[config.mk]
export PLATFORM = asap7
export DESIGN_NAME = k423_mem_arbiter
export DESIGN_NICKNAME = d
export VERILOG_FILES = /design/src/rtl/k423_mem_arbiter.sv
export SDC_FILE = /design/constraint.sdc
export NUM_CORES = 1
export LEC_CHECK = 0
export ABC_AREA = 0
export BUFFER_PORTS_ARGS = -buffer_cell BUFx2_ASAP7_75t_R
export CAP_MARGIN = 20
export CORE_MARGIN = 2
export CORE_UTILIZATION = 35
export CORNER = BC
export CTS_BUF_LIST = BUFx8_ASAP7_75t_R BUFx16f_ASAP7_75t_R
export DETAILED_ROUTE_END_ITERATION = 10
export PLACE_DENSITY = 0.88
export SLEW_MARGIN = 30
export SYNTH_ARGS = -nofsm -noshare
export SYNTH_HDL_FRONTEND = slang
export SYNTH_SLANG_ARGS = --single-unit
[constraint.sdc]
# times in ps, capacitances in fF
create_clock -name clk_i -period 510 [get_ports clk_i]
set_input_delay 127.5 -clock clk_i [delete_from_list [all_inputs] [get_ports clk_i]]
set_output_delay 127.5 -clock clk_i [all_outputs]
set_load 1 [all_outputs]
[src/rtl/k423_mem_arbiter.sv]
// k423_mem_arbiter: shares one memory port between instruction fetch (IF)
// and the load/store path (LS). Outstanding requests are tracked in an
// in-order owner-tag FIFO so each response is routed back to its issuer;
// IF responses squashed by a branch flush are dropped.
// Build option: define K423_ARB_RR_EN for round-robin arbitration
// (default: fixed priority, LS over IF).
module k423_mem_arbiter #(
    parameter int ADDR_W    = 32,
    parameter int DATA_W    = 32,
    parameter int OST_DEPTH = 2
) (
    input  logic                clk_i,
    input  logic                rst_n_i,
    input  logic                flush_i,
    input  logic                if_req_vld_i,
    output logic                if_req_rdy_o,
    input  logic [ADDR_W-1:0]   if_req_addr_i,
    output logic                if_rsp_vld_o,
    input  logic                ls_req_vld_i,
    output logic                ls_req_rdy_o,
    input  logic [ADDR_W-1:0]   ls_req_addr_i,
    input  logic                ls_req_wen_i,
    input  logic [DATA_W-1:0]   ls_req_wdata_i,
    input  logic [DATA_W/8-1:0] ls_req_wstrb_i,
    output logic                ls_rsp_vld_o,
    output logic [DATA_W-1:0]   rsp_rdata_o,
    output logic                mem_req_vld_o,
    input  logic                mem_req_rdy_i,
    output logic [ADDR_W-1:0]   mem_req_addr_o,
    output logic                mem_req_wen_o,
    output logic [DATA_W-1:0]   mem_req_wdata_o,
    output logic [DATA_W/8-1:0] mem_req_wstrb_o,
    input  logic                mem_rsp_vld_i,
    input  logic [DATA_W-1:0]   mem_rsp_rdata_i,
    output logic                arb_err_o
);

    localparam int PTR_W = (OST_DEPTH > 1) ? $clog2(OST_DEPTH) : 1;
    localparam int CNT_W = PTR_W + 1;
    localparam logic OWN_IF = 1'b0;
    localparam logic OWN_LS = 1'b1;

    typedef enum logic {ARB_IDLE, ARB_HOLD} arb_state_t;

    arb_state_t           state;
    logic                 hold_own;
    logic [CNT_W-1:0]     count;
    logic [PTR_W-1:0]     wr_ptr;
    logic [PTR_W-1:0]     rd_ptr;
    logic [OST_DEPTH-1:0] tag_own;
    logic [OST_DEPTH-1:0] tag_disc;
    logic                 idle_own;
    logic                 grant_own;
    logic                 full;
    logic                 hs;
    logic                 pop;
    logic                 head_own;
    logic                 head_disc;

    function automatic logic [PTR_W-1:0] ptr_inc(input logic [PTR_W-1:0] p);
        return (p == PTR_W'(OST_DEPTH - 1)) ? '0 : p + PTR_W'(1);
    endfunction

`ifdef K423_ARB_RR_EN
    logic rr_ptr;

    // Round-robin: on contention the pointer names the preferred owner
    always_comb begin
        idle_own = ls_req_vld_i;
        if (if_req_vld_i && ls_req_vld_i)
            idle_own = rr_ptr;
    end

    // Hand preference to the loser after every contended handshake
    always_ff @(posedge clk_i or negedge rst_n_i) begin
        if (!rst_n_i)
            rr_ptr <= OWN_LS;
        else if (hs && if_req_vld_i && ls_req_vld_i)
            rr_ptr <= ~grant_own;
    end
`else
    // Fixed priority: LS wins whenever it requests
    assign idle_own = ls_req_vld_i;
`endif

    // A stalled request keeps its owner until memory takes it
    assign grant_own = (state == ARB_HOLD) ? hold_own : idle_own;

    // A pop in the same cycle does not free a slot for a new grant
    assign full          = (count == CNT_W'(OST_DEPTH));
    assign mem_req_vld_o = ~full & (grant_own ? ls_req_vld_i : if_req_vld_i);
    assign hs            = mem_req_vld_o & mem_req_rdy_i;
    assign if_req_rdy_o  = hs & (grant_own == OWN_IF);
    assign ls_req_rdy_o  = hs & (grant_own == OWN_LS);

    // IF never writes, so its write fields are forced to zero
    assign mem_req_addr_o  = grant_own ? ls_req_addr_i : if_req_addr_i;
    assign mem_req_wen_o   = grant_own & ls_req_wen_i;
    assign mem_req_wdata_o = grant_own ? ls_req_wdata_i : '0;
    assign mem_req_wstrb_o = grant_own ? ls_req_wstrb_i : '0;

    // A response with nothing outstanding is an error, not a pop
    assign pop       = mem_rsp_vld_i & (count != '0);
    assign head_own  = tag_own[rd_ptr];
    assign head_disc = tag_disc[rd_ptr];

    assign if_rsp_vld_o = pop & (head_own == OWN_IF) & ~head_disc & ~flush_i;
    assign ls_rsp_vld_o = pop & (head_own == OWN_LS);
    assign rsp_rdata_o  = mem_rsp_rdata_i;

    // Grant FSM: latch the owner when memory stalls a presented request
    always_ff @(posedge clk_i or negedge rst_n_i) begin
        if (!rst_n_i) begin
            state    <= ARB_IDLE;
            hold_own <= OWN_LS;
        end else begin
            case (state)
                ARB_IDLE: begin
                    if (mem_req_vld_o && !mem_req_rdy_i) begin
                        state    <= ARB_HOLD;
                        hold_own <= idle_own;
                    end
                end
                ARB_HOLD: begin
                    if (mem_req_rdy_i)
                        state <= ARB_IDLE;
                end
                default: state <= ARB_IDLE;
            endcase
        end
    end

    // Owner-tag FIFO: push on handshake, pop on response, flush marks IF tags
    always_ff @(posedge clk_i or negedge rst_n_i) begin
        if (!rst_n_i) begin
            count    <= '0;
            wr_ptr   <= '0;
            rd_ptr   <= '0;
            tag_own  <= '0;
            tag_disc <= '0;
        end else begin
            if (flush_i) begin
                for (int i = 0; i < OST_DEPTH; i++)
                    if (tag_own[i] == OWN_IF)
                        tag_disc[i] <= 1'b1;
            end
            if (hs) begin
                tag_own[wr_ptr]  <= grant_own;
                tag_disc[wr_ptr] <= (grant_own == OWN_IF) & flush_i;
                wr_ptr           <= ptr_inc(wr_ptr);
            end
            if (pop)
                rd_ptr <= ptr_inc(rd_ptr);
            case ({hs, pop})
                2'b10:   count <= count + CNT_W'(1);
                2'b01:   count <= count - CNT_W'(1);
                default: count <= count;
            endcase
        end
    end

    // Sticky error: response arrived with no request outstanding
    always_ff @(posedge clk_i or negedge rst_n_i) begin
        if (!rst_n_i)
            arb_err_o <= 1'b0;
        else if (mem_rsp_vld_i && (count == '0))
            arb_err_o <= 1'b1;
    end

endmodule
==> After elaboration in Yosys (flattened, before gate mapping) <==
Cells that the tools add are included.
{ "classes": {"n_addsub": 4, "magnitude_cmp": 3, "eq_ne": 3, "mux": 23, "bitwise": 17, "reduce_logical": 8} }
{ "op_table": {"columns": ["cell", "count"], "rows": [
  ["2-to-1 mux 32 bit", 2],
  ["2-to-1 mux 1 bit", 13],
  ["bitwise AND 1 bit", 11],
  ["inverter 1 bit", 6],
  ["bitwise mux 2 bit", 2],
  ["equality test 2 bit, second input constant", 2],
  ["less-than comparator 1 x 2 -> 1 bit, second input constant", 2],
  ["2-to-1 mux 2 bit", 2],
  ["2-to-1 mux 4 bit", 1],
  ["one-hot mux 2 bit (2 select lines)", 1],
  ["nonzero test 2 bit", 2],
  ["logical AND 1 bit", 3],
  ["adder 1 bit, second input constant", 2],
  ["adder 2 x 1 -> 2 bit, second input constant", 1],
  ["equality test 2 x 1 -> 1 bit, second input constant", 1],
  ["zero test 2 bit", 1],
  ["one-hot mux 1 bit (2 select lines)", 1],
  ["AND reduction 2 bit", 1],
  ["subtractor 2 x 1 -> 2 bit, second input constant", 1],
  ["demux 1 bit (select 1 bit)", 1],
  [">= comparator 1 bit, second input constant", 1],
  ["zero test 1 bit", 1]
]} }
{ "word_totals": {"reg_bits": 11, "inputBits": 140, "output_inout_bits": 107} }

==> Logic depth before layout (Yosys ltp) <==
Gate-level depths: netlist of run 1.
{ "logic_depth": {"depth_word": 6, "depth_mapped": 7, "depth_no_buf": 5} }

==> Least setup slack after synthesis of run 1 <==
Ideal clock, no wire load.
{ "synth_path": {"path_type": "input-to-output", "start": "input port ls_req_vld_i", "end": "output port if_req_rdy_o", "arrival_time_ps": 220.1, "setup_slack_ps": 162.4, "cell_stages": 5, "n_path_buf": 1, "cell_sequence": "OR3x1 OA21x2 OA211x2 BUFx6f AND2x2"} }
{ "synth_via": {"elab_chain_len": 5, "word_cells_on_any_way": 6, "classes_between": "mux (2); bitwise (4)"} }
{ "synth_rtl": {"columns": ["item", "line_no", "rtl"], "rows": [
  ["from (decl)", "19", "input logic ls_req_vld_i,"],
  ["2-to-1 mux 1 bit", "87", "assign grant_own = (state == ARB_HOLD) ? hold_own : idle_own;"],
  ["2-to-1 mux 1 bit", "91", "assign mem_req_vld_o = ~full & (grant_own ? ls_req_vld_i : if_req_vld_i);"],
  ["bitwise AND 1 bit", "91", null],
  ["bitwise AND 1 bit", "92", "assign hs = mem_req_vld_o & mem_req_rdy_i;"],
  ["bitwise AND 1 bit *", "93", "assign if_req_rdy_o = hs & (grant_own == OWN_IF);"],
  ["to (decl)", "16", "output logic if_req_rdy_o,"]
]} }
Every way passes the cells marked *; elsewhere a longest branch is shown, timed or not.

==> Worst setup path in the final report of run 1 <==
{ "layout_path": {"start": "input port ls_req_vld_i", "end": "output port mem_req_addr_o[0]"} }
{ "layout_via": {"elab_chain_len": 2} }
{ "layout_rtl": {"columns": ["item", "line_no", "rtl"], "rows": [
  ["2-to-1 mux 1 bit", "87", null],
  ["2-to-1 mux 32 bit", "97", "assign mem_req_addr_o = grant_own ? ls_req_addr_i : if_req_addr_i;"],
  ["to (decl)", "29", "output logic [ADDR_W-1:0] mem_req_addr_o,"]
]} }
Every way passes these cells.

==> impl_results.md, run 1 <==
- Outcome: complete, no violations
- RSZ-0062 raised after global routing: false
- Setup Viol. Count Final: 0
- Crit path kind: primary input to output port
- Max VDD drop: around 1.7 mV
- Clock Skew: roughly 1.0 ps
- Clock H-tree levels: 1
- Worst reg2reg startpoint: state
- Critical-path cell list: BUFx2 -> AOI21x1 -> BUFx3 -> AND2x2 -> AO21x1 -> BUFx2
- GRT Max-Usage Layer: M2
- Hold Crit Depth: 1
- GRT overflow: 0
- Setup WS post-layout: roughly 110 ps
- Initial Utilization: approximately 37%
- P_sw: 119 uW
- P_leak: ~22 nW
- Syn Inst Count: approximately 220
- Placement Setup Slack: 115 ps
- Fmax: roughly 2.5 GHz
- Mean Syn Cell Area: a little over 0.1 um^2
- Ratio of cells with drive above 1 in the final layout: between 70 and 80%
- Hold path start: arb_err_o
- Register-to-register setup slack: about 310 ps
- Synth area leader: AND2x2
- CP Max Fanout: 21
- Period utilization: between 70% and 80%
- Clk pin slew, worst setup/hold paths: ~8.4 ps
- RR Endpoint: tag_disc[0]
- Clock power frac: a little under an eighth
- Port buffer count: ~180
- Number of synthesized register bits: 11
- Int Pwr: between 200 and 250 uW
- Detailed-route vias per instance: 5.84
- Hold EP: arb_err_o
- Die footprint: ~140 um^2
- Num ports: 247
- Via count of the first global-routing pass: roughly 2400
- CTS sink cnt: 11
- Post_cts resized: 0
- Top cells by area, synth: AND2x2, DFFASRHQNx1, AO21x1
- Die X: ~12 um
- Post-CTS Hold Fix Bufs: 0
- CP max stage delay: between 30 and 40 ps
- HP Class: register to register
- Clock latency at the later pin of the worst-skew pair: roughly 32 ps
- Core Util, Final: between 50% and 60%
- Largest net degree at the start of global routing: 50
- CP required: 383 ps
- M4 Track Usage GR: around 6%
- M2 Resource Use GR: 14.1%
- First-pass GRT wire length: roughly 1.4 mm
- M3 usage: between 10% and 20%
- Final HPWL DP: about 910 um
- Setup bufs post-CTS: 0
- DIE HEIGHT: about 12 um
- Post-layout min period: between 300 and 400 ps
- Crit end category: output port
- TritonRoute pass-1 iters: 2
- Wire per inst: roughly 2.3 um
- PwrDens: ~9500 nW/um^2
- Yosys warns: 1
- Pwr Total: about 330 uW
- Clock buffer depth: 2
- DRC: 0
- Startpoint types: primary input
- Crit-path most repeated cell: BUFx2
- Worst endpoint data arrival time: around 270 ps
- Synthesis-to-finish area growth: 58.5%
- Core box area: a little under 60 um^2
- Hold Fails Final Rpt: 0
- Rel. slew slack: ~75%
- Sw frac: 36.2%
- Final ANT Viol Nets: 0
- Std-Cell Rows: 28
- Final hold slack: about 38 ps
- CTS Buf Count: 3
- CP max stage cell: AOI21x1
- GRT Total Usage: under 10%
- Via Count: approximately 2500
- Routed Wire Length: roughly 1.0 mm
- Sequential area share after synthesis: a little under a fifth
- Setup TNS: 0 ps
- CTS tree: done
- Initial DRC count: 38
- Comb pwr share: around 68%
- Synth top area share: between 30% and 40%
- GPL Wtd Cong: around 0.55
- Max Cap Violations: 0
- Synthesized cell area: between 20 and 25 um^2
- Distinct cells, synth: 21
- Nets: just over 500
- Final max-slew violation count: 0
- Transition time of the tightest slew-check pin: 78.6 ps
- Worst reg2reg path depth: 5
- CTS root buf: BUFx8
- # diodes: 0
- Seq pwr share: roughly 20%
power by group through the flow:
stage / combinational (mW) / sequential (mW) / clock (mW)
final: 0.224 / 0.0668 / 0.0389
after global routing: 0.235 / 0.0677 / 0.0403
after CTS: 0.226 / 0.0668 / 0.0392
after detailed placement: 0.226 / 0.0673 / 0
after global placement: 0.223 / 0.0666 / 0
after floorplan: 0.161 / 0.0641 / 0
layout by cell type, fill, tap and decap left out, drive strengths merged:
cell type	netlist	layout
INV	14	15
NAND3	1	1
DFFASRHQN	11	11
AND4	2	2
AO221	2	2
AOI21	4	4
OR3	2	2
XNOR2	4	4
OAI21	1	1
AND2	75	75
BUF	45	188
OA21	6	6
NAND2	4	4
AND3	1	1
NOR2	2	2
AO21	39	39
TIEHI	1	11
OA211	2	2
cell families after synthesis:
| kind of cell | after synthesis | share of synthesized area (%) |
|---|---|---|
| AO/OA/AOI/OAI | 54 | 23.6 |
| XOR/XNOR | 4 | 2.95 |
| buffers and inverters | 59 | 18.6 |
| other | 1 | 0.201 |
| flip-flops | 11 | 19.2 |
| AND/OR/NAND/NOR | 87 | 35.5 |
registers in the layout, summed over array words and instances, names as in the netlist:
| name | flops |
|---|---|
| tag_disc | 2 |
| rd_ptr | 1 |
| tag_own | 2 |
| hold_own | 1 |
| arb_err_o | 1 |
| state | 1 |
| count | 2 |
| wr_ptr | 1 |
critical path: cells and delay by family:
kind / cells / cell delay [ps]
buffers and inverters: 3 / 64
AND/OR/NAND/NOR: 1 / 20
AO/OA/AOI/OAI: 2 / 49
through the flow:
step                instances  instance area [um^2]
detailed placement        422                  33.9
global route              426                  34.5
floorplan                 226                  22.2
global placement          422                  33.9
finish                    426                  34.5
CTS                       426                  34.5
metal layers:
layer / vias to the layer above / wire, um
M7: - / 0
M6: 8 / 16
M5: 20 / 153
M4: 131 / 191
M3: 235 / 345
M2: 1143 / 295
M1: 952 / -
layout make-up:
type	instances	area (um^2)
well taps	56	1.63
flip-flops and latches	11	4.17
clock inverters	1	0.0437
multi-input cells	145	13.5
repair buffers	185	13.5
fillers	345	24.7
tie cells	11	0.481
inverters	14	0.612
clock buffers	3	0.525
Yosys cell counts:
library cell / number
NOR2x1: 2
AND4x1: 1
AOI21x1: 4
INVx1: 14
AND4x2: 1
AO21x1: 39
BUFx3: 1
DFFASRHQNx1: 11
OA211x2: 2
BUFx6f: 2
TIEHIx1: 1
BUFx2: 42
OAI21x1: 1
AND2x2: 75
XNOR2x2: 4
OR3x1: 2
NAND3x1: 1
AO221x1: 2
OA21x2: 6
NAND2x1: 4
AND3x1: 1
how the worst max path moves through the flow:
stage / end / slack (ps) / start / cells after the start
final: mem_req_addr_o[0] / 115 / ls_req_vld_i / 6
after CTS: mem_req_addr_o[20] / 115 / ls_req_vld_i / 6
after global placement: mem_req_addr_o[24] / 116 / ls_req_vld_i / 6
after global routing: mem_req_addr_o[0] / 107 / ls_req_vld_i / 6
after floorplan: if_req_rdy_o / 162 / ls_req_vld_i / 5
after detailed placement: mem_req_addr_o[20] / 115 / ls_req_vld_i / 6
No activity file was read; power rests on OpenSTA's default activity.
==> inputs of run 2 (changes only) <==
--- a/config.mk
+++ b/config.mk
@@ -9,11 +9,11 @@
 export BUFFER_PORTS_ARGS = -buffer_cell BUFx2_ASAP7_75t_R
 export CAP_MARGIN = 20
 export CORE_MARGIN = 2
-export CORE_UTILIZATION = 35
+export CORE_UTILIZATION = 33
 export CORNER = BC
 export CTS_BUF_LIST = BUFx8_ASAP7_75t_R BUFx16f_ASAP7_75t_R
 export DETAILED_ROUTE_END_ITERATION = 10
-export PLACE_DENSITY = 0.88
+export PLACE_DENSITY = 0.83
 export SLEW_MARGIN = 30
 export SYNTH_ARGS = -nofsm -noshare
 export SYNTH_HDL_FRONTEND = slang
==> constraint.sdc (replaced) <==
# times in ps, capacitances in fF
create_clock -name clk_i -period 380 [get_ports clk_i]
set_input_delay 95 -clock clk_i [delete_from_list [all_inputs] [get_ports clk_i]]
set_output_delay 95 -clock clk_i [all_outputs]
set_load 1 [all_outputs]
==> impl_results.md, run 2 (synthesized netlist as in run 1, its figures left out) <==
- DIE HEIGHT: about 12 um
- Max layer used: M6
- Post-layout min period: between 300 and 400 ps
- Nets: around 510
- First-pass GRT wire length: ~1.4 mm
- Final max-slew violation count: 0
- Post_cts resized: 0
- Critical-path cell list: NOR2x1 -> AO21x1 -> BUFx6f -> AND2x2 -> BUFx2
- Clock H-tree levels: 1
- Pwr Total: between 400 and 500 uW
- CTS root buf: BUFx8
- Crit end category: output port
- Most frequent cells in the layout: BUFx2, AND2x2, AO21x1, INVx1
- Setup bufs post-CTS: 0
- GRT overflow: 0
- CTS Buf Count: 3
- GPL Wtd Cong: about 0.53
- Routed Wire Length: 989 um
- Clock Skew: a little under 0.9 ps
- TritonRoute pass-1 iters: 2
- PwrDens: 12800 nW/um^2
- Core Util, Final: about 55%
- Num ports: approximately 250
- Setup TNS: 0 ps
- WL M4: 209 um
- DRC: 0
- Rel. slew slack: just over 60%
- Std-Cell Rows: 29
- Transition time of the tightest slew-check pin: between 100 and 150 ps
- Via count of the first global-routing pass: 2288
- P_leak: 21.6 nW
- CP required: roughly 290 ps
- Initial DRC count: 96
- Final ANT Viol Nets: 0
- RSZ-0062 raised after global routing: false
- Clk pin slew, worst setup/hold paths: between 8 and 9 ps
- Synthesis-to-finish area growth: 59.0%
- M2 WL: ~290 um
- Fmax: between 2 and 3 GHz
- CTS sink cnt: 11
- CP max stage delay: between 60 and 70 ps
- Clock latency at the later pin of the worst-skew pair: 32 ps
- Die X: 12.1 um
- Die footprint: 147 um^2
- Worst endpoint data arrival time: ~240 ps
- M3 Wirelength: approximately 340 um
- Max Cap Violations: 0
- CTS tree: done
- Startpoint types: register
- Max VDD drop: a little over 3 mV
- GRT Total Usage: ~7.7%
- Core box area: about 63 um^2
- Outcome: complete, no violations
- CP Max Fanout: 70
- Largest net degree at the start of global routing: 71
- Post-CTS Hold Fix Bufs: 0
- Ratio of cells with drive above 1 in the final layout: 74.6%
- Hold Fails Final Rpt: 0
- Final HPWL DP: between 800 and 900 um
- Initial Utilization: about a third
- Wire per inst: approximately 2.3 um
- Via Count: roughly 2400
- HP Class: register to register
- Clock buffer depth: 2
- Setup Viol. Count Final: 0
- CP max stage cell: DFFASRHQNx1
- Top Registers: count (2), tag_disc (2), tag_own (2)
- Detailed-route vias per instance: approximately 5.5
- Crit path kind: register to output port
- Port buffer count: around 180
- Period utilization: approximately 89%
- Register-to-register setup slack: around 180 ps
- Most common cell after layout, fill and taps aside: BUFx2
- # diodes: 0
run 2: changes by cell type in the layout (fill, tap and decap cells not counted):
cell and change:
BUFx3 -1, BUFx6f +1
run 2: routing by layer:
| metal | global-route usage [%] | vias up |
|---|---|---|
| M7 | 0 | - |
| M6 | 0.748 | 0 |
| M5 | 5.40 | 18 |
| M4 | 8.06 | 120 |
| M3 | 12.3 | 225 |
| M2 | 12.6 | 1052 |
| M1 | - | 952 |
run 2: power breakdown:
part,switching [mW],internal (mW),leakage [nW],total (mW)
clock network,0.0159,0.0362,0.473,0.0521
registers,0.0197,0.0695,1.32,0.0892
logic,0.125,0.178,19.8,0.303
run 2: final timing paths:
| check | to | depth (start not counted) | start |
|---|---|---|---|
| hold / removal | arb_err_o | 1 | arb_err_o |
| hold reg to reg | arb_err_o | 1 | arb_err_o |
| min in group asynchronous | arb_err_o | 1 | rst_n_i |
| setup reg to reg | count[1] | 5 | state |
| max in group asynchronous | hold_own | 1 | rst_n_i |
| setup / recovery | ls_req_rdy_o | 5 | state |
run 2: cell type report:
class | instances | area (um^2)
repair buffers | 185 | 13.6
flip-flops and latches | 11 | 4.17
inverters | 14 | 0.612
well taps | 58 | 1.69
multi-input cells | 145 | 13.5
tie cells | 11 | 0.481
fillers | 380 | 28.4
clock buffers | 3 | 0.525
clock inverters | 1 | 0.0437
run 2: critical path, delay by kind of cell, from the launching register on:
kind / cells / cell delay (ps)
DFF: 1 / 63
AOI/OAI and AO/OA: 1 / 21
and+or+nand+nor: 2 / 56
buffers and inverters: 2 / 34
run 2: through the flow:
stage / setup slack (ps) / cell area [um^2] / instances / hold slack [ps]
floorplan: 97.4 / 22.2 / 226 / 35.9
global placement: 63.7 / 34.0 / 424 / 36.9
detailed placement: 62.3 / 34.0 / 424 / 37.3
CTS: 62.6 / 34.6 / 428 / 37.7
global route: 42.1 / 34.6 / 428 / 39.0
finish: 41.8 / 34.6 / 428 / 37.9
==> inputs of run 3 (changes only) <==
--- a/config.mk
+++ b/config.mk
@@ -6,7 +6,7 @@
 export NUM_CORES = 1
 export LEC_CHECK = 0
 export ABC_AREA = 0
-export BUFFER_PORTS_ARGS = -buffer_cell BUFx2_ASAP7_75t_R
+export BUFFER_PORTS_ARGS = -buffer_cell BUFx3_ASAP7_75t_R
 export CAP_MARGIN = 20
 export CORE_MARGIN = 2
 export CORE_UTILIZATION = 33
==> impl_results.md, run 3 (synthesized netlist as in run 1, its figures left out) <==
- Seq pwr share: 18.7%
- Detailed-route vias per instance: 5.73
- P_sw: between 150 and 200 uW
- RSZ-0062 raised after global routing: false
- Post-CTS Hold Fix Bufs: 0
- Outcome: complete, no violations
- Area after DPL: 36.9 um^2
- Worst endpoint data arrival time: 236 ps
- PwrDens: around 13000 nW/um^2
- Hold path start: arb_err_o
- Rel. slew slack: between 70 and 80%
- DRC: 0
- Crit path kind: register to output port
- M3 Wirelength: between 300 and 400 um
- RR Endpoint: count[1]
- Setup bufs post-CTS: 0
- Ratio of cells with drive above 1 in the final layout: roughly three quarters
- Final max-slew violation count: 0
- CTS Buf Count: 3
- Hold EP: arb_err_o
- CP max stage cell: DFFASRHQNx1
- P_leak: 25.9 nW
- Hold Fails Final Rpt: 0
- Design area: 37.5 um^2
- Clock buffer depth: 2
- GRT Total Usage: around 8%
- CTS root buf: BUFx8
- CP Max Fanout: 18
- CTS sink cnt: 11
- Clock Skew: ~0.85 ps
- First-pass GRT wire length: about 1.5 mm
- Initial DRC count: 31
- GRT overflow: 0
- Die X: 12.1 um
- Crit end category: output port
- # diodes: 0
- Via Count: around 2500
- Port buffer count: between 150 and 200
- Routed Wire Length: a little over 1 mm
- Clock latency at the later pin of the worst-skew pair: 32 ps
- CP required: 285 ps
- Most common cell after layout, fill and taps aside: BUFx3
- Setup TNS: 0 ps
- Synthesis-to-finish area growth: 72.3%
- Num ports: 247
- Clk pin slew, worst setup/hold paths: between 8 and 9 ps
- Clock H-tree levels: 1
- Via count of the first global-routing pass: 2328
- Final HPWL DP: 939 um
- Die footprint: 147 um^2
- GPL Wtd Cong: roughly 0.55
- Sw frac: between 30% and 40%
- Final hold slack: roughly 37 ps
- Comb pwr share: 70.4%
- Std-Cell Rows: 29
- Top Registers: count (2), tag_disc (2), tag_own (2)
- Wire per inst: about 2.4 um
- CTS tree: done
- TritonRoute pass-1 iters: 4
- Clock power frac: between 10% and 20%
- Initial Utilization: 34.6%
- Post-layout min period: roughly 330 ps
- Int Pwr: around 320 uW
- Max VDD drop: approximately 2.5 mV
- Worst reg2reg path depth: 5
- Nets: a little over 500
- Core box area: between 60 and 70 um^2
- Most frequent cells in the layout: BUFx3, AND2x2, AO21x1, INVx1
- Startpoint types: register
- CP bufs+invs: 2
- CP max stage delay: 62 ps
- DIE HEIGHT: around 12 um
- Critical-path cell list: NOR2x1 -> AO21x1 -> BUFx3 -> AO21x1 -> BUFx3
- Largest net degree at the start of global routing: 21
- Fmax: 3.02 GHz
- HP Class: register to register
- Period utilization: 87.1%
- Worst reg2reg startpoint: state
- CP delay by family, top: compound AO/OA/AOI/OAI gates
- Post_cts resized: 0
- Transition time of the tightest slew-check pin: 95.4 ps
- WL M4: 201 um
- Hold Crit Depth: 1
- Setup Viol. Count Final: 0
- Max Cap Violations: 0
- Final ANT Viol Nets: 0
- Register-to-register setup slack: 182 ps
- M2 WL: roughly 300 um
==> run 3: changes by cell type in the layout (fill, tap and decap cells not counted) <==
cell / before / now
BUFx2: 182 / 0
BUFx3: 2 / 185
BUFx6f: 1 / 2
==> run 3: per-stage QoR <==
| step | utilization [%] | power, mW | worst slack [ps] | std cells |
|---|---|---|---|---|
| 2_1_floorplan | - | 0.302 | 97.4 | 226 |
| 3_3_place_gp | 58.6 | 0.427 | 59.9 | 426 |
| 3_5_place_dp | 58.6 | 0.431 | 58.0 | 426 |
| 4_1_cts | 59.5 | 0.484 | 48.2 | 430 |
| 5_1_grt | 59.5 | 0.499 | 40.5 | 430 |
| 6_report | 59.5 | 0.479 | 48.9 | 430 |
==> run 3: layer usage <==
metal  up-vias  part of all wire (%)  track usage (%)
M5          18                    14             5.84
M4         126                    20             6.89
M3         253                    35             13.1
M2        1113                    30             13.8
M1         956                     -                -
M7           -                     0                0
M6           0                  0.79            0.748
==> run 3: worst register-to-register path, stage delays in order, from the launching register on <==
cell	delay [ps]
DFFASRHQNx1	62
OR3x1	29
OA21x2	14
OA211x2	40
AO21x1	22
OA211x2	26
==> run 3: power by group through the flow <==
stage	sequential [mW]	clock (mW)	combinational, mW
after floorplan	0.0860	0	0.216
after global placement	0.0896	0	0.338
after detailed placement	0.0902	0	0.341
after CTS	0.0896	0.0531	0.341
after global routing	0.0909	0.0543	0.354
final	0.0896	0.0523	0.337
==> run 3: worst max-delay path by stage <==
stage / depth (start not counted) / startpoint / endpoint
floorplan: 5 / ls_req_vld_i / if_req_rdy_o
global placement: 5 / ls_req_vld_i / mem_req_addr_o[3]
detailed placement: 5 / ls_req_vld_i / mem_req_addr_o[6]
CTS: 5 / state / mem_req_addr_o[9]
global route: 5 / state / mem_req_addr_o[2]
finish: 5 / state / mem_req_addr_o[9]
==> run 3: area by class of cell <==
cell class              instances  area (um^2)
clock buffers                   3        0.525
clock inverters                 1       0.0437
fillers                       366         25.5
inverters                      14        0.612
multi-input cells             145         13.5
flip-flops and latches         11         4.17
well taps                      58         1.69
tie cells                      11        0.481
repair buffers                187         16.5
